==> src/rtl/pipe_pkg.sv <==
// Shared definitions for the MIPS pipeline-stage registers.
package pipe_pkg;

  // Occupancy of a stage register, doubles as the encoded occupancy output
  typedef enum logic [1:0] {
    ST_EMPTY = 2'd0,
    ST_ONE   = 2'd1,
    ST_FULL  = 2'd2
  } occ_e;

  // Per-slot write control: clr wins over en
  typedef struct packed {
    logic en;
    logic clr;
  } slot_ctl_t;

  localparam logic [31:0] MIPS_NOP = 32'h0000_0000;

  // Payload widths of the four inter-stage registers
  localparam int IF_ID_W  = 64;              // {pc+4, instr}
  localparam int ID_EX_W  = 4*32 + 3*5 + 9;  // {pc+4, rs_val, rt_val, imm, rs, rt, rd, ctrl}
  localparam int EX_MEM_W = 2*32 + 5 + 5;    // {alu_res, rt_val, dst, ctrl}
  localparam int MEM_WB_W = 2*32 + 5 + 2;    // {mem_data, alu_res, dst, ctrl}

endpackage

==> src/rtl/reg_en_clr.sv <==
// Data register with async active-low reset, load enable and sync clear.
module reg_en_clr
  import pipe_pkg::*;
#(
  parameter int                DATA_W  = 64,
  parameter logic [DATA_W-1:0] RST_VAL = '0
) (
  input  logic              clk,
  input  logic              rst,
  input  logic              en,
  input  logic              clr,
  input  logic [DATA_W-1:0] d,
  output logic [DATA_W-1:0] q
);

  // Clear takes priority over a load in the same cycle
  always_ff @(posedge clk or negedge rst) begin
    if (!rst)      q <= RST_VAL;
    else if (clr)  q <= RST_VAL;
    else if (en)   q <= d;
  end

endmodule

==> src/rtl/pipe_stage_reg.sv <==
// Pipeline-stage register with valid/ready handshake and a 2-entry skid
// buffer. Slot 0 is the head (drives out_data), slot 1 the skid slot.
module pipe_stage_reg
  import pipe_pkg::*;
#(
  parameter int                DATA_W     = 64,
  parameter logic [DATA_W-1:0] BUBBLE_VAL = {DATA_W{1'b0}},
  parameter int                CNT_W      = 16
) (
  input  logic              clk,
  input  logic              rst,
  input  logic              flush,
  input  logic              in_valid,
  output logic              in_ready,
  input  logic [DATA_W-1:0] in_data,
  output logic              out_valid,
  input  logic              out_ready,
  output logic [DATA_W-1:0] out_data,
  output logic [1:0]        occupancy,
  output logic [CNT_W-1:0]  stall_cnt
);

  localparam logic [CNT_W-1:0] CNT_MAX = '1;

  occ_e                   state_q, state_d;
  logic                   in_ready_q;
  logic                   accept, drain;
  slot_ctl_t [1:0]        ctl;
  logic [1:0][DATA_W-1:0] slot_d, slot_q;
  logic [CNT_W-1:0]       stall_q;

  assign accept    = in_valid & in_ready_q;
  assign drain     = out_valid & out_ready;
  assign out_valid = (state_q != ST_EMPTY);
  assign in_ready  = in_ready_q;
  assign out_data  = slot_q[0];
  assign occupancy = state_q;
  assign stall_cnt = stall_q;

  // Next occupancy and slot writes; flush overrides any handshake
  always_comb begin
    state_d   = state_q;
    ctl       = '0;
    slot_d[0] = in_data;
    slot_d[1] = in_data;
    if (flush) begin
      state_d    = ST_EMPTY;
      ctl[0].clr = 1'b1;
      ctl[1].clr = 1'b1;
    end else begin
      case (state_q)
        ST_EMPTY: if (accept) begin
          state_d   = ST_ONE;
          ctl[0].en = 1'b1;
        end
        ST_ONE: begin
          if (accept && drain) begin
            ctl[0].en = 1'b1;
          end else if (accept) begin
            state_d   = ST_FULL;
            ctl[1].en = 1'b1;
          end else if (drain) begin
            state_d = ST_EMPTY;
          end
        end
        ST_FULL: if (drain) begin
          state_d   = ST_ONE;
          ctl[0].en = 1'b1;
          slot_d[0] = slot_q[1];
        end
        default: state_d = ST_EMPTY;
      endcase
    end
  end

  // Main and skid payload slots
  for (genvar i = 0; i < 2; i++) begin : g_slot
    reg_en_clr #(
      .DATA_W  (DATA_W),
      .RST_VAL (BUBBLE_VAL)
    ) u_slot (
      .clk (clk),
      .rst (rst),
      .en  (ctl[i].en),
      .clr (ctl[i].clr),
      .d   (slot_d[i]),
      .q   (slot_q[i])
    );
  end

  // Occupancy state and registered ready (no comb path from out_ready)
  always_ff @(posedge clk or negedge rst) begin
    if (!rst) begin
      state_q    <= ST_EMPTY;
      in_ready_q <= 1'b1;
    end else begin
      state_q    <= state_d;
      in_ready_q <= (state_d != ST_FULL);
    end
  end

  // Saturating count of back-pressured cycles; flush does not clear it
  always_ff @(posedge clk or negedge rst) begin
    if (!rst)                                          stall_q <= '0;
    else if (out_valid && !out_ready && stall_q != CNT_MAX) stall_q <= stall_q + CNT_W'(1);
  end

endmodule
==> config.mk <==
export PLATFORM = asap7
export DESIGN_NAME = pipe_stage_reg
export DESIGN_NICKNAME = d
export VERILOG_FILES = /design/src/rtl/pipe_pkg.sv /design/src/rtl/reg_en_clr.sv /design/src/rtl/pipe_stage_reg.sv
export SDC_FILE = /design/constraint.sdc
export NUM_CORES = 1
export LEC_CHECK = 0
export ABC_AREA = 1
export BUFFER_PORTS_ARGS = -buffer_cell BUFx2_ASAP7_75t_R
export CAP_MARGIN = 10
export CORE_MARGIN = 1.2
export CORE_UTILIZATION = 41
export CORNER = BC
export DETAILED_ROUTE_END_ITERATION = 8
export GPL_TIMING_DRIVEN = 0
export PLACE_DENSITY_LB_ADDON = 0.1
export SYNTH_ARGS = -nofsm -noshare
export SYNTH_HDL_FRONTEND = slang
export SYNTH_SLANG_ARGS = --single-unit
==> constraint.sdc <==
# times in ps, capacitances in fF
create_clock -name clk -period 200 [get_ports clk]
set_clock_uncertainty 15 [all_clocks]
set_input_delay 50 -clock clk [delete_from_list [all_inputs] [get_ports clk]]
set_output_delay 50 -clock clk [all_outputs]
set_load 1 [all_outputs]
# Word-level counts from Yosys, hierarchy flattened
# Cells that the tools add are included.
classes:
  eq_ne: 4
  n_mux: 23
  n_addsub: 1
  bitwise: 2
  n_reduce_logical: 8
op_table:
  columns: ["cell", "n"]
  rows:
  - ["$mux 64", 7]
  - ["$add 16x1->16 const B", 1]
  - ["$ne 16x16->1 const B", 1]
  - ["$mux 2", 6]
  - ["$mux 1", 8]
  - ["$pmux 2 s3", 1]
  - ["$reduce_bool 2->1", 3]
  - ["$logic_and 1x1->1", 3]
  - ["$pmux 1 s3", 1]
  - ["$and 1x1->1", 2]
  - ["$eq 2x1->1 const B", 1]
  - ["$eq 2x2->1 const B", 1]
  - ["$logic_not 2->1", 1]
  - ["$ne 2x2->1 const B", 1]
  - ["$logic_not 1->1", 1]
word_totals:
  input_bits: 69
  output_inout_bits: 84
  regBits: 147

# Depth between registers and ports, before layout
# Gate-level depths: netlist (run 1).
logic_depth:
  depth_word: 8
  ltp_mapped: 9
  mapped_depth_nobuf: 8

# Modules after synthesis
# Synthesis (run 1) repeated with hierarchy kept, for this count alone.
hier_totals:
  cells_unflattened: 991
  hier_area_um2: 140.201
by_module_without_submodules:
  columns: ["module", "cells_each", "area_per_inst_um2", "n_inst", "seq_area_each_um2"]
  rows:
  - ["reg_en_clr", 344, 53.334, 2, 24.261]
  - ["pipe_stage_reg", 303, 33.534, 1, 7.203]

# Worst setup path before layout (run 1)
# Ideal clock, no wire load.
synth_path:
  kind: "reg2reg"
  start: "register stall_q[0], in the netlist stall_cnt[0]"
  end: "register stall_q[14], in the netlist stall_cnt[14]"
  stages_incl_launch_ff: 9
  setup_ps: 6.2
  t_arrival_ps: 182.6
  slack_ps: -3.7
  cell_sequence: "DFFASRHQNx1 NOR2x2 NAND2x2 NOR2x2 NAND2x2 NAND2x2 BUFx6f NAND2x1 OAI21x1"
synth_via:
  elab_chain_len: 2
  word_cells_on_any_way: 3
synth_lines:
  columns: ["item", "line_no", "text"]
  rows:
  - ["start, declared", "pipe_stage_reg.sv:30", "logic [CNT_W-1:0] stall_q;"]
  - ["start signal, assigned", "pipe_stage_reg.sv:105", "else if (out_valid && !out_ready && stall_q != CNT_MAX) stall_q <= stall_q + CNT_W'(1);"]
  - ["branches (longest 2 deep; another with $add 16x1->16)", null, null]
# Parallel ways; which one is timed is not known.
# A chain may end at the register's enable or synchronous reset.

# Final worst setup path (run 1)
layout_path:
  start: "register state_q[1], in the netlist occupancy[1]"
  end: "register g_slot[0].u_slot.q[31]"
layout_via:
  elab_chain_len: 7
  word_cells_on_any_way: 16
layout_lines:
  columns: ["item", "line_no", "text"]
  rows:
  - ["start, declared", "pipe_stage_reg.sv:25", "occ_e state_q, state_d;"]
  - ["start signal, assigned", "pipe_stage_reg.sv:97", "state_q <= state_d;"]
  - ["$reduce_bool 2->1", "pipe_stage_reg.sv:34", "assign out_valid = (state_q != ST_EMPTY);"]
  - ["$and 1x1->1", "pipe_stage_reg.sv:33", "assign drain = out_valid & out_ready;"]
  - ["$logic_and 1x1->1 or $mux 64 (tied branches)", "pipe_stage_reg.sv:57, pipe_stage_reg.sv:66", null]
  - ["$mux 1 or $mux 64 (tied branches)", "pipe_stage_reg.sv:57, pipe_stage_reg.sv:51", null]
  - ["$pmux 1 s3 or $mux 64 (tied branches)", "pipe_stage_reg.sv:51, pipe_stage_reg.sv:46", null]
  - ["$mux 1 or $mux 64 (tied branches)", "pipe_stage_reg.sv:46, reg_en_clr.sv:20", null]
  - ["$reduce_bool 2->1 (no line) or $mux 64 (tied branches)", null, null]
  - ["end signal, assigned", "reg_en_clr.sv:18", "if (!rst) q <= RST_VAL;"]
  - ["end signal, assigned", "reg_en_clr.sv:19", "else if (clr) q <= RST_VAL;"]
  - ["end signal, assigned", "reg_en_clr.sv:20", "else if (en) q <= d;"]
  - ["end, declared", "reg_en_clr.sv:13", "output logic [DATA_W-1:0] q"]
# Parallel ways exist; a longest one is shown, timed or not. The select of a mux whose other input is x is not followed.

==> metrics, run 1 <==
switching power=approximately 1.0 mW; Final Slew Violations=0; Antenna Violating Nets Remaining=0; DR pass1 iterations=4; ys flop type=DFFASRHQNx1; asr flop ratio synth=1.00; die width=a little under 20 um; Max Cap Violations=0; Yosys top cell area share=0.452; NumNets Final=1,541; worst r2r src=occupancy[1]; status=complete, but fails checks; Reg area=55.7 um^2; die height=19.7 um; Comb power frac=0.330; Worst setup SP type=flip-flop; worst r2r path cells=10; Mapped Area=123 um^2; clock tree sinks=147; Worst Tran Pin Value=138 ps; vias in the first global route=8,629; final count of hold timing violations=0; M2 WL=about 1200 um; HP Class=input pin to async pin; port bufs=152; fin worst setup slack=-15.3 ps; Syn-to-layout area delta=44.9%; r2r setup slk=-15 ps; Starting Density=0.419; RSZ-0062 raised after global routing=yes; average wire per standard cell=1.77 um; GRT Resource Usage Total=0.0882; IO Pins=153; clock latency on the worst-skew pair=64 ps; GP Congestion=about 0.52; Pwr Total=2.98 mW; Worst-path clk slew=13 ps; Routed WL=2860 um; Clock H-tree levels=4; CTS tree=done; Worst VDD drop=0.00693 V; clk buf depth=2; count of cell types in the netlist=24; Non-Filler Instances=between 1.5k and 2k; Clock power frac=0.371; leakage=106 nW; fmax=4650 MHz; Setup violations, final=140; 1st-iter DRT viols=143; DRC viols=0; crit end category=flip-flop; largest net degree at the start of global routing=53; CTS buffer count=17; Int Power=between 1.5 and 2 mW; switching share of total power=0.339; arrival time worst endpoint=248 ps; Final Util=0.608; root buf cell=BUFx4; FP Rows=63; WP data required=233 ps; max_slew headroom=0.569; leading post-synthesis cells by cell area=DFFASRHQNx1 (45%), NAND2x1 (14%), NOR2x1 (10%); biggest area consumer among synthesized cells=DFFASRHQNx1; DP HPWL=about 1900 um; Post-synth top cells=INVx1 (219), NAND2x1 (201), DFFASRHQNx1 (147), NOR2x1 (145), AO21x1 (86); first-pass GRT wire length=between 4000 and 5000 um; reg2reg end=g_slot[0].u_slot.q[31]; Vias=9,309; grt ovf=0; Yosys Warn Count=1; WL M3=1350 um; post-route minimum period=between 200 and 250 ps; via/cell ratio=5.78; layout cell share with drive strength beyond 1=0.368; Period Utilization, post-route=1.08; syn_area_per_cell=0.129 um^2; FF+latch count, synth=about 150; CP max FO=6; Reg power frac=0.299; most common cell in the synthesized netlist=INVx1; DP Cell Count=1,384; # diodes=0; Fillers=between 1.5k and 2k; power per standard cell area=16,700 nW/um^2; Multi-input gate area=approximately 58 um^2; critical path class=flip-flop to flip-flop; failing checks=setup timing; WL M4=204 um; Synth Instances=958; setup TNS=-1055 ps; register area share after synthesis=0.452; DIE AREA=390 um^2; core footprint=294 um^2
-- power groups by stage --
stage / sequential (mW) / combinational (mW) / clock (mW)
floorplan: 0.917 / 0.441 / 0
global placement: 0.925 / 0.628 / 0
detailed placement: 0.923 / 0.634 / 0
CTS: 0.892 / 0.834 / 1.12
global route: 0.894 / 1.03 / 1.16
finish: 0.891 / 0.983 / 1.10
-- cells by family (layout without fill, tap and decap cells) --
family	after synthesis	count (layout)	synth area share
AND/OR/NAND/NOR	365	366	0.265
buffers and inverters	268	648	0.111
AO/OA/AOI/OAI	166	166	0.157
flip-flops	147	147	0.452
XOR/XNOR	11	11	0.0143
other	1	147	0.000355
-- how the worst max path moves through the flow --
stage                 startpoint                      to  slack (ps)  depth (start not counted)
floorplan           occupancy[0]   g_slot[0].u_slot.q[0]          -3                          9
global placement             rst                in_ready        -122                          1
detailed placement      in_valid  g_slot[0].u_slot.q[17]         -28                         10
CTS                 occupancy[0]            occupancy[0]         -19                          2
global route        occupancy[1]  g_slot[0].u_slot.q[29]         -21                         10
finish              occupancy[1]  g_slot[0].u_slot.q[31]         -15                         10
-- flip-flops by register name, summed over array words and instances, names as in the netlist --
register and cells:
g_slot.u_slot.q 128, stall_cnt 16, occupancy 2, in_ready 1
-- what timing repair did --
action,4_1_cts,5_1_grt
endpoints found under the setup margin,155,190
setup buffers,51,69
pin swaps,24,42
gates resized for setup,180,131
hold buffers,51,6
cloned,17,9
endpoints found under the hold margin,105,6
-- critical path, stage by stage, from the launching register on --
cell and delay (ps):
DFFASRHQNx1 42, BUFx6f 19, BUFx6f 14, AOI21x1 12, INVx2 10, AOI21x1 18
BUFx6f 20, BUFx6f 14, BUFx12f 13, NAND2x1 7, NAND2x1 9
-- cells in the final DEF (no fill, tap or decap), types with 3 or more instances in the layout --
master | synthesis | layout
NOR2x1 | 145 | 112
XOR2x2 | 11 | 11
OAI21x1 | 28 | 28
NOR2x2 | 2 | 35
BUFx12f | 0 | 26
AND2x2 | 6 | 4
INVx3 | 1 | 5
BUFx8 | 0 | 3
INVx5 | 0 | 3
AO21x1 | 86 | 86
INVx1 | 219 | 193
AOI21x1 | 6 | 6
NAND3x1 | 4 | 3
BUFx2 | 20 | 171
TIEHIx1 | 1 | 147
INVx4 | 0 | 5
BUFx10 | 0 | 16
NAND2x2 | 4 | 35
NAND2x1 | 201 | 171
BUFx4f | 1 | 12
DFFASRHQNx1 | 147 | 147
BUFx3 | 23 | 149
BUFx6f | 2 | 33
INVx2 | 2 | 26
AOI211x1 | 44 | 44
-- stage by stage --
stage                     setup slack (ps)  hold WS [ps]  area [um^2]
after detailed placement             -28.3          28.6          145
after global routing                 -21.2         0.313          179
after floorplan                      -2.68          9.21          130
after CTS                            -19.1        0.0255          167
after global placement                -122          28.4          145
final                                -15.3         0.275          179
-- final cells by class --
| type | instances | share of cell area |
|---|---|---|
| plain buffers | 43 | 0.0433 |
| clock inverters | 10 | 0.00474 |
| repair buffers | 350 | 0.176 |
| tie cells | 147 | 0.0360 |
| clock buffers | 22 | 0.0244 |
| inverters | 222 | 0.0575 |
| repair inverters | 1 | 0.000572 |
| multi-input cells | 543 | 0.325 |
| well taps | 126 | 0.0206 |
| flip-flops and latches | 147 | 0.312 |
-- routing by layer --
metal  track usage  part of all wire  vias to the layer above
M3           0.169              0.47                      379
M1               -                 -                     3715
M6               0                 0                        0
M2           0.215              0.42                     5110
M4          0.0249             0.071                      105
M5          0.0240             0.034                        0
M7               0                 0                        -
Power figures use the tool's default switching activity.
==> run 2: changes to the inputs <==
--- a/config.mk
+++ b/config.mk
@@ -8,7 +8,7 @@
 export ABC_AREA = 1
 export BUFFER_PORTS_ARGS = -buffer_cell BUFx2_ASAP7_75t_R
 export CAP_MARGIN = 10
-export CORE_MARGIN = 1.2
+export CORE_MARGIN = 2
 export CORE_UTILIZATION = 41
 export CORNER = BC
 export DETAILED_ROUTE_END_ITERATION = 8
==> run 2 against run 1 <==
  * The flow still finishes with violations (setup timing)
  * Register-to-register slack got worse by 2 ps
  * Cell count is 0.43% lower
  * Setup slack lost 1.8 ps
  * Non-clock buffer count decreased by 5
  * Largest power group unchanged
  * Hold slack gained 3.5 ps
  * Sequential power fell by 0.4%
==> metrics, run 2 (synthesis gave the netlist of run 1 again) <==
core footprint=294 um^2 (unchanged); power per standard cell area=16,800 nW/um^2 (was 16,700 nW/um^2); Hold Crit Depth=4; Worst Tran Pin Value=104 ps (was 138 ps); NumNets Final=1,534 (was 1,541); HP Class=input pin to flip-flop (was input pin to async pin); crit end category=flip-flop (unchanged); M2 WL=1220 um (was 1200 um); Worst setup SP type=flip-flop (unchanged); Routed WL=2940 um (was 2860 um); largest net degree at the start of global routing=54 (was 53); 1st-iter DRT viols=185 (was 143); IO Pins=153 (unchanged); critical path startpoint=occupancy[0] (was occupancy[1]); final count of hold timing violations=0 (unchanged); post-route minimum period=217 ps (was 215 ps); Setup violations, final=81 (was 140); Antenna Violating Nets Remaining=0 (unchanged); setup slack at placement=-28.0 ps (was -28.3 ps); layout cell share with drive strength beyond 1=0.338 (was 0.368); fin worst setup slack=-17.0 ps (was -15.3 ps); clock latency on the worst-skew pair=64 ps (about the same); status=complete, but fails checks (unchanged); Largest register FFs=128 (unchanged); worst r2r path cells=10 (unchanged); worst r2r src=occupancy[0] (was occupancy[1]); Starting Density=0.419 (unchanged); die width=21.3 um (was 19.7 um); GP Congestion=0.526 (was 0.520); Final Hold Slack=3.77 ps (was 0.275 ps); via/cell ratio=5.72 (was 5.78); Reg with most FFs=g_slot.u_slot.q (unchanged); Syn-to-layout area delta=39.7% (was 44.9%); CP max FO=8 (was 6); Worst-path clk slew=13 ps (about the same); fmax=4610 MHz (was 4650 MHz); leakage=95.6 nW (was 106 nW); Post-Layout Inst Area=172 um^2 (was 179 um^2); DRC viols=0 (unchanged); # diodes=0 (unchanged); total placed instance area=145 um^2 (about the same); Period Utilization, post-route=1.09 (was 1.08); CTS tree=done (unchanged); WP data required=232 ps (was 233 ps); DR pass1 iterations=3 (was 4); max_slew headroom=0.675 (was 0.569); clock tree sinks=147 (unchanged); average wire per standard cell=1.83 um (was 1.77 um); critical path class=flip-flop to flip-flop (unchanged); vias in the first global route=8,286 (was 8,629); DP HPWL=2040 um (was 1860 um); CTS buffer count=17 (unchanged); setup TNS=-726 ps (was -1055 ps); FP Rows=63 (unchanged); WL M3=1370 um (was 1350 um); die height=21.3 um (was 19.7 um); Vias=9,167 (was 9,309); RSZ-0062 raised after global routing=yes (unchanged); failing checks=setup timing (unchanged); DIE AREA=455 um^2 (was 390 um^2); grt ovf=0 (unchanged); GRT Resource Usage Total=0.0757 (was 0.0882); Max Cap Violations=0 (unchanged); port bufs=152 (unchanged); Max Used Layer=M5 (unchanged); HP Start=in_data[42]; Worst VDD drop=0.00712 V (was 0.00693 V); first-pass GRT wire length=4410 um (was 4360 um); WL M4=249 um (was 204 um); Final Slew Violations=0 (unchanged); commonest cells after routing, fill and taps aside=INVx1 (198), NAND2x1 (179), BUFx2 (177) (was INVx1 (193), NAND2x1 (171), BUFx2 (171)); Clock H-tree levels=4 (unchanged); clk buf depth=2 (unchanged); Fillers=1,669 (was 1,686); commonest non-fill, non-tap cell in the layout=INVx1 (unchanged); root buf cell=BUFx4 (unchanged); arrival time worst endpoint=249 ps (was 248 ps)
run 2: changes by cell type in the layout (fill, tap and decap cells not counted), moves of 4 or more:
| cell | change |
|---|---|
| BUFx12f | -18 |
| BUFx2 | +6 |
| BUFx3 | +15 |
| BUFx4f | -4 |
| INVx1 | +5 |
| INVx2 | -4 |
| NAND2x1 | +8 |
| NAND2x2 | -9 |
| NOR2x1 | +27 |
| NOR2x2 | -27 |
run 2: metal layers:
metal,track usage,up-vias
M7,0,-
M6,0,0
M5,0.0201,0
M4,0.0315,88
M3,0.144,367
M2,0.175,5012
M1,-,3700
run 2: final timing paths:
path,end,slack (ps)
min in group asynchronous,g_slot[0].u_slot.q[11],13
max in group asynchronous,g_slot[0].u_slot.q[32],59
setup reg to reg,g_slot[0].u_slot.q[30],-17
setup / recovery,g_slot[0].u_slot.q[30],-17
hold / removal,g_slot[1].u_slot.q[42],4
hold reg to reg,g_slot[0].u_slot.q[38],34
run 2: critical path: stages, from the launching register on:
cell         delay, ps
DFFASRHQNx1         39
BUFx3               19
INVx3                9
NOR2x2              10
INVx2                6
NAND2x1              9
AOI21x1             20
BUFx6f              21
BUFx6f              22
NAND2x1              8
NAND2x1              9
run 2: area by class of cell:
cell class              instances  area (um^2)  area share
flip-flops and latches        147         55.7       0.324
clock buffers                  24         4.29      0.0249
repair buffers                343         29.4       0.171
plain buffers                  45         6.18      0.0359
tie cells                     147         6.43      0.0374
clock inverters                 8        0.612     0.00356
well taps                     126         3.67      0.0213
multi-input cells             542         55.8       0.324
inverters                     222         10.1      0.0586
run 2: metrics by stage:
step	util	power [mW]	instances
finish	0.586	2.89	1604
global route	0.586	3.00	1604
CTS	0.552	2.78	1540
detailed placement	0.495	1.57	1385
global placement	0.492	1.56	1382
floorplan	-	1.36	1104
run 2: repair_timing:
item / in CTS / in global routing
setup buffers: 57 / 57
gates cloned: 4 / 6
setup endpoints to repair: 155 / 197
pin swaps: 9 / 42
hold buffers: 62 / 3
hold endpoints to repair: 178 / 3
resized for setup: 79 / 123
run 2: power breakdown:
part           leakage [nW]  total (mW)  internal, mW  switching (mW)
combinational          75.7       0.957         0.473           0.484
clock                  4.37        1.05         0.600           0.446
sequential             15.5       0.887         0.843          0.0437
==> run 3: changes to the inputs <==
--- a/config.mk
+++ b/config.mk
@@ -14,6 +14,7 @@
 export DETAILED_ROUTE_END_ITERATION = 8
 export GPL_TIMING_DRIVEN = 0
 export PLACE_DENSITY_LB_ADDON = 0.1
+export SKIP_LAST_GASP = 1
 export SYNTH_ARGS = -nofsm -noshare
 export SYNTH_HDL_FRONTEND = slang
 export SYNTH_SLANG_ARGS = --single-unit
==> run 3 against run 2 <==
  * The flow still finishes with violations (setup timing)
  * Largest cell class unchanged
  * Cell count increased by 0.94%
  * Setup slack improved by 1.3 ps
  * First-iteration DRC count increased by 7.0%
  * Total power about the same
  * Maximum frequency increased by 0.62%
==> metrics, run 3 (synthesis gave the netlist of run 1 again) <==
CTS buffer count=17 (unchanged); DRC viols=0 (unchanged); CP cell instances=BUFx3, INVx3, NOR2x2, INVx2, NAND2x1, AOI21x1, BUFx6f, BUFx12f, NAND2x1, OAI21x1 (was BUFx3, INVx3, NOR2x2, INVx2, NAND2x1, AOI21x1, BUFx6f, BUFx6f, NAND2x1, NAND2x1); clk buf depth=2 (unchanged); CP max FO=10 (was 8); max_slew headroom=0.673 (was 0.675); grt ovf=0 (unchanged); Vias=9,243 (was 9,167); power per standard cell area=16,600 nW/um^2 (was 16,800 nW/um^2); FP Rows=63 (unchanged); Worst Path Buf+Inv=5 (unchanged); CP delay by family, top=buffers and inverters (unchanged); die height=21.3 um (unchanged); Pwr Total=2.89 mW (about the same); Worst setup SP type=flip-flop (unchanged); Worst Tran Pin Value=105 ps (was 104 ps); most frequent cell on the critical path=NAND2x1 (unchanged); switching share of total power=0.337 (about the same); WP data required=231 ps (was 232 ps); Comb power frac=0.332 (was 0.331); clock tree sinks=147 (unchanged); Reg power frac=0.306 (was 0.307); core footprint=294 um^2 (unchanged); Fillers=1,677 (was 1,669); setup slack at placement=-28.0 ps (unchanged); GP Congestion=0.526 (unchanged); vias in the first global route=8,280 (was 8,286); arrival time worst endpoint=246 ps (was 249 ps); final count of hold timing violations=0 (unchanged); Syn-to-layout area delta=41.5% (was 39.7%); Starting Density=0.419 (unchanged); commonest cells after routing, fill and taps aside=INVx1 (207), NAND2x1 (185), BUFx2 (184) (was INVx1 (198), NAND2x1 (179), BUFx2 (177)); Reg with most FFs=g_slot.u_slot.q (unchanged); DR pass1 iterations=4 (was 3); leakage=99.6 nW (was 95.6 nW); RSZ-0062 raised after global routing=yes (unchanged); DP HPWL=2040 um (unchanged); 1st-iter DRT viols=198 (was 185); CTS tree=done (unchanged); switching power=0.974 mW (about the same); # diodes=0 (unchanged); Max Cap Violations=0 (unchanged); clock latency on the worst-skew pair=64 ps (about the same); die width=21.3 um (unchanged); post-route minimum period=216 ps (was 217 ps); layout cell share with drive strength beyond 1=0.340 (was 0.338); critical path class=flip-flop to flip-flop (unchanged); max incr delay on CP=39 ps (about the same); fin worst setup slack=-15.7 ps (was -17.0 ps); GRT Resource Usage Total=0.0756 (was 0.0757); status=complete, but fails checks (unchanged); NumNets Final=1,549 (was 1,534); Antenna Violating Nets Remaining=0 (unchanged); DIE AREA=455 um^2 (unchanged); Worst-path clk slew=15 ps (was 13 ps); HP Class=input pin to flip-flop (unchanged); M3 Usage GRT=0.144 (about the same); Period Utilization, post-route=1.08 (was 1.09); Worst VDD drop=0.00710 V (was 0.00712 V); Setup violations, final=122 (was 81); Routed WL=2990 um (was 2940 um); Clock H-tree levels=4 (unchanged); M2 Use GR=0.175 (about the same); crit end category=flip-flop (unchanged); port bufs=152 (unchanged); failing checks=setup timing (unchanged); via/cell ratio=5.71 (was 5.72); GR peak layer=M2 (unchanged); largest net degree at the start of global routing=54 (unchanged); Final Slew Violations=0 (unchanged); Int Power=1.92 mW (about the same); r2r setup slk=-16 ps (was -17 ps); commonest non-fill, non-tap cell in the layout=INVx1 (unchanged); first-pass GRT wire length=4410 um (about the same); fmax=4640 MHz (was 4610 MHz); Clock power frac=0.362 (about the same); IO Pins=153 (unchanged); critical path's slowest cell=DFFASRHQNx1 (unchanged); Largest register FFs=128 (unchanged); root buf cell=BUFx4 (unchanged); average wire per standard cell=1.85 um (was 1.83 um); M4 GRT Util=0.0315 (unchanged)
[run 3: worst paths after layout]
check                                    endpoint  cells past startpoint              startpoint
max                        g_slot[0].u_slot.q[32]                     10            occupancy[0]
min                                  occupancy[1]                      5                in_valid
max reg2reg                g_slot[0].u_slot.q[32]                     10            occupancy[0]
min reg2reg                g_slot[0].u_slot.q[46]                      3  g_slot[0].u_slot.q[46]
max in group asynchronous  g_slot[0].u_slot.q[32]                      7                     rst
min in group asynchronous  g_slot[0].u_slot.q[11]                      5                     rst
[run 3: repair_timing]
item | in CTS | in global routing
pin swaps | 7 | 29
hold endpoints to repair | 178 | 3
resized for setup | 78 | 126
cloned | 4 | 10
endpoints found under the setup margin | 155 | 197
hold buffers | 62 | 3
setup buffers | 57 | 68
[run 3: power groups by stage]
stage               logic [mW]  clock network [mW]  registers, mW
finish                   0.961                1.05          0.885
global route              1.01                1.10          0.889
floorplan                0.441                   0          0.917
global placement         0.633                   0          0.925
detailed placement       0.643                   0          0.923
CTS                      0.829                1.06          0.887
[run 3: worst min-delay path: stages]
cell	delay, ps
BUFx2	11
INVx1	6
NOR2x1	8
NAND2x1	10
AOI21x1	9
[run 3: cell type report]
cell class | count | area [um^2] | share of cell area
multi-input combinational | 543 | 56.1 | 0.321
inverter | 222 | 9.96 | 0.0571
sequential | 147 | 55.7 | 0.319
tie | 147 | 6.43 | 0.0369
tap | 126 | 3.67 | 0.0211
buffer | 45 | 6.56 | 0.0376
clock buffer | 24 | 4.29 | 0.0246
timing repair buffer | 357 | 31.1 | 0.178
clock inverter | 8 | 0.612 | 0.00351
[run 3: metrics by stage]
stage                     TNS [ps]  hold slack [ps]  area (um^2)  instances   util
final                         -896             3.38          174       1619  0.593
after global routing         -1754            0.208          174       1619  0.593
after CTS                     -673            0.177          162       1540  0.552
after detailed placement     -2902             27.1          145       1385  0.495
after global placement      -10783             27.4          145       1382  0.492
after floorplan               -105             9.21          130       1104      -
[run 3: routing by layer]
layer	share of wire	vias up	wire [um]
M1	-	3731	-
M2	0.41	5048	1240
M3	0.47	372	1400
M4	0.084	92	252
M5	0.033	0	99
M6	0	0	0
M7	0	-	0
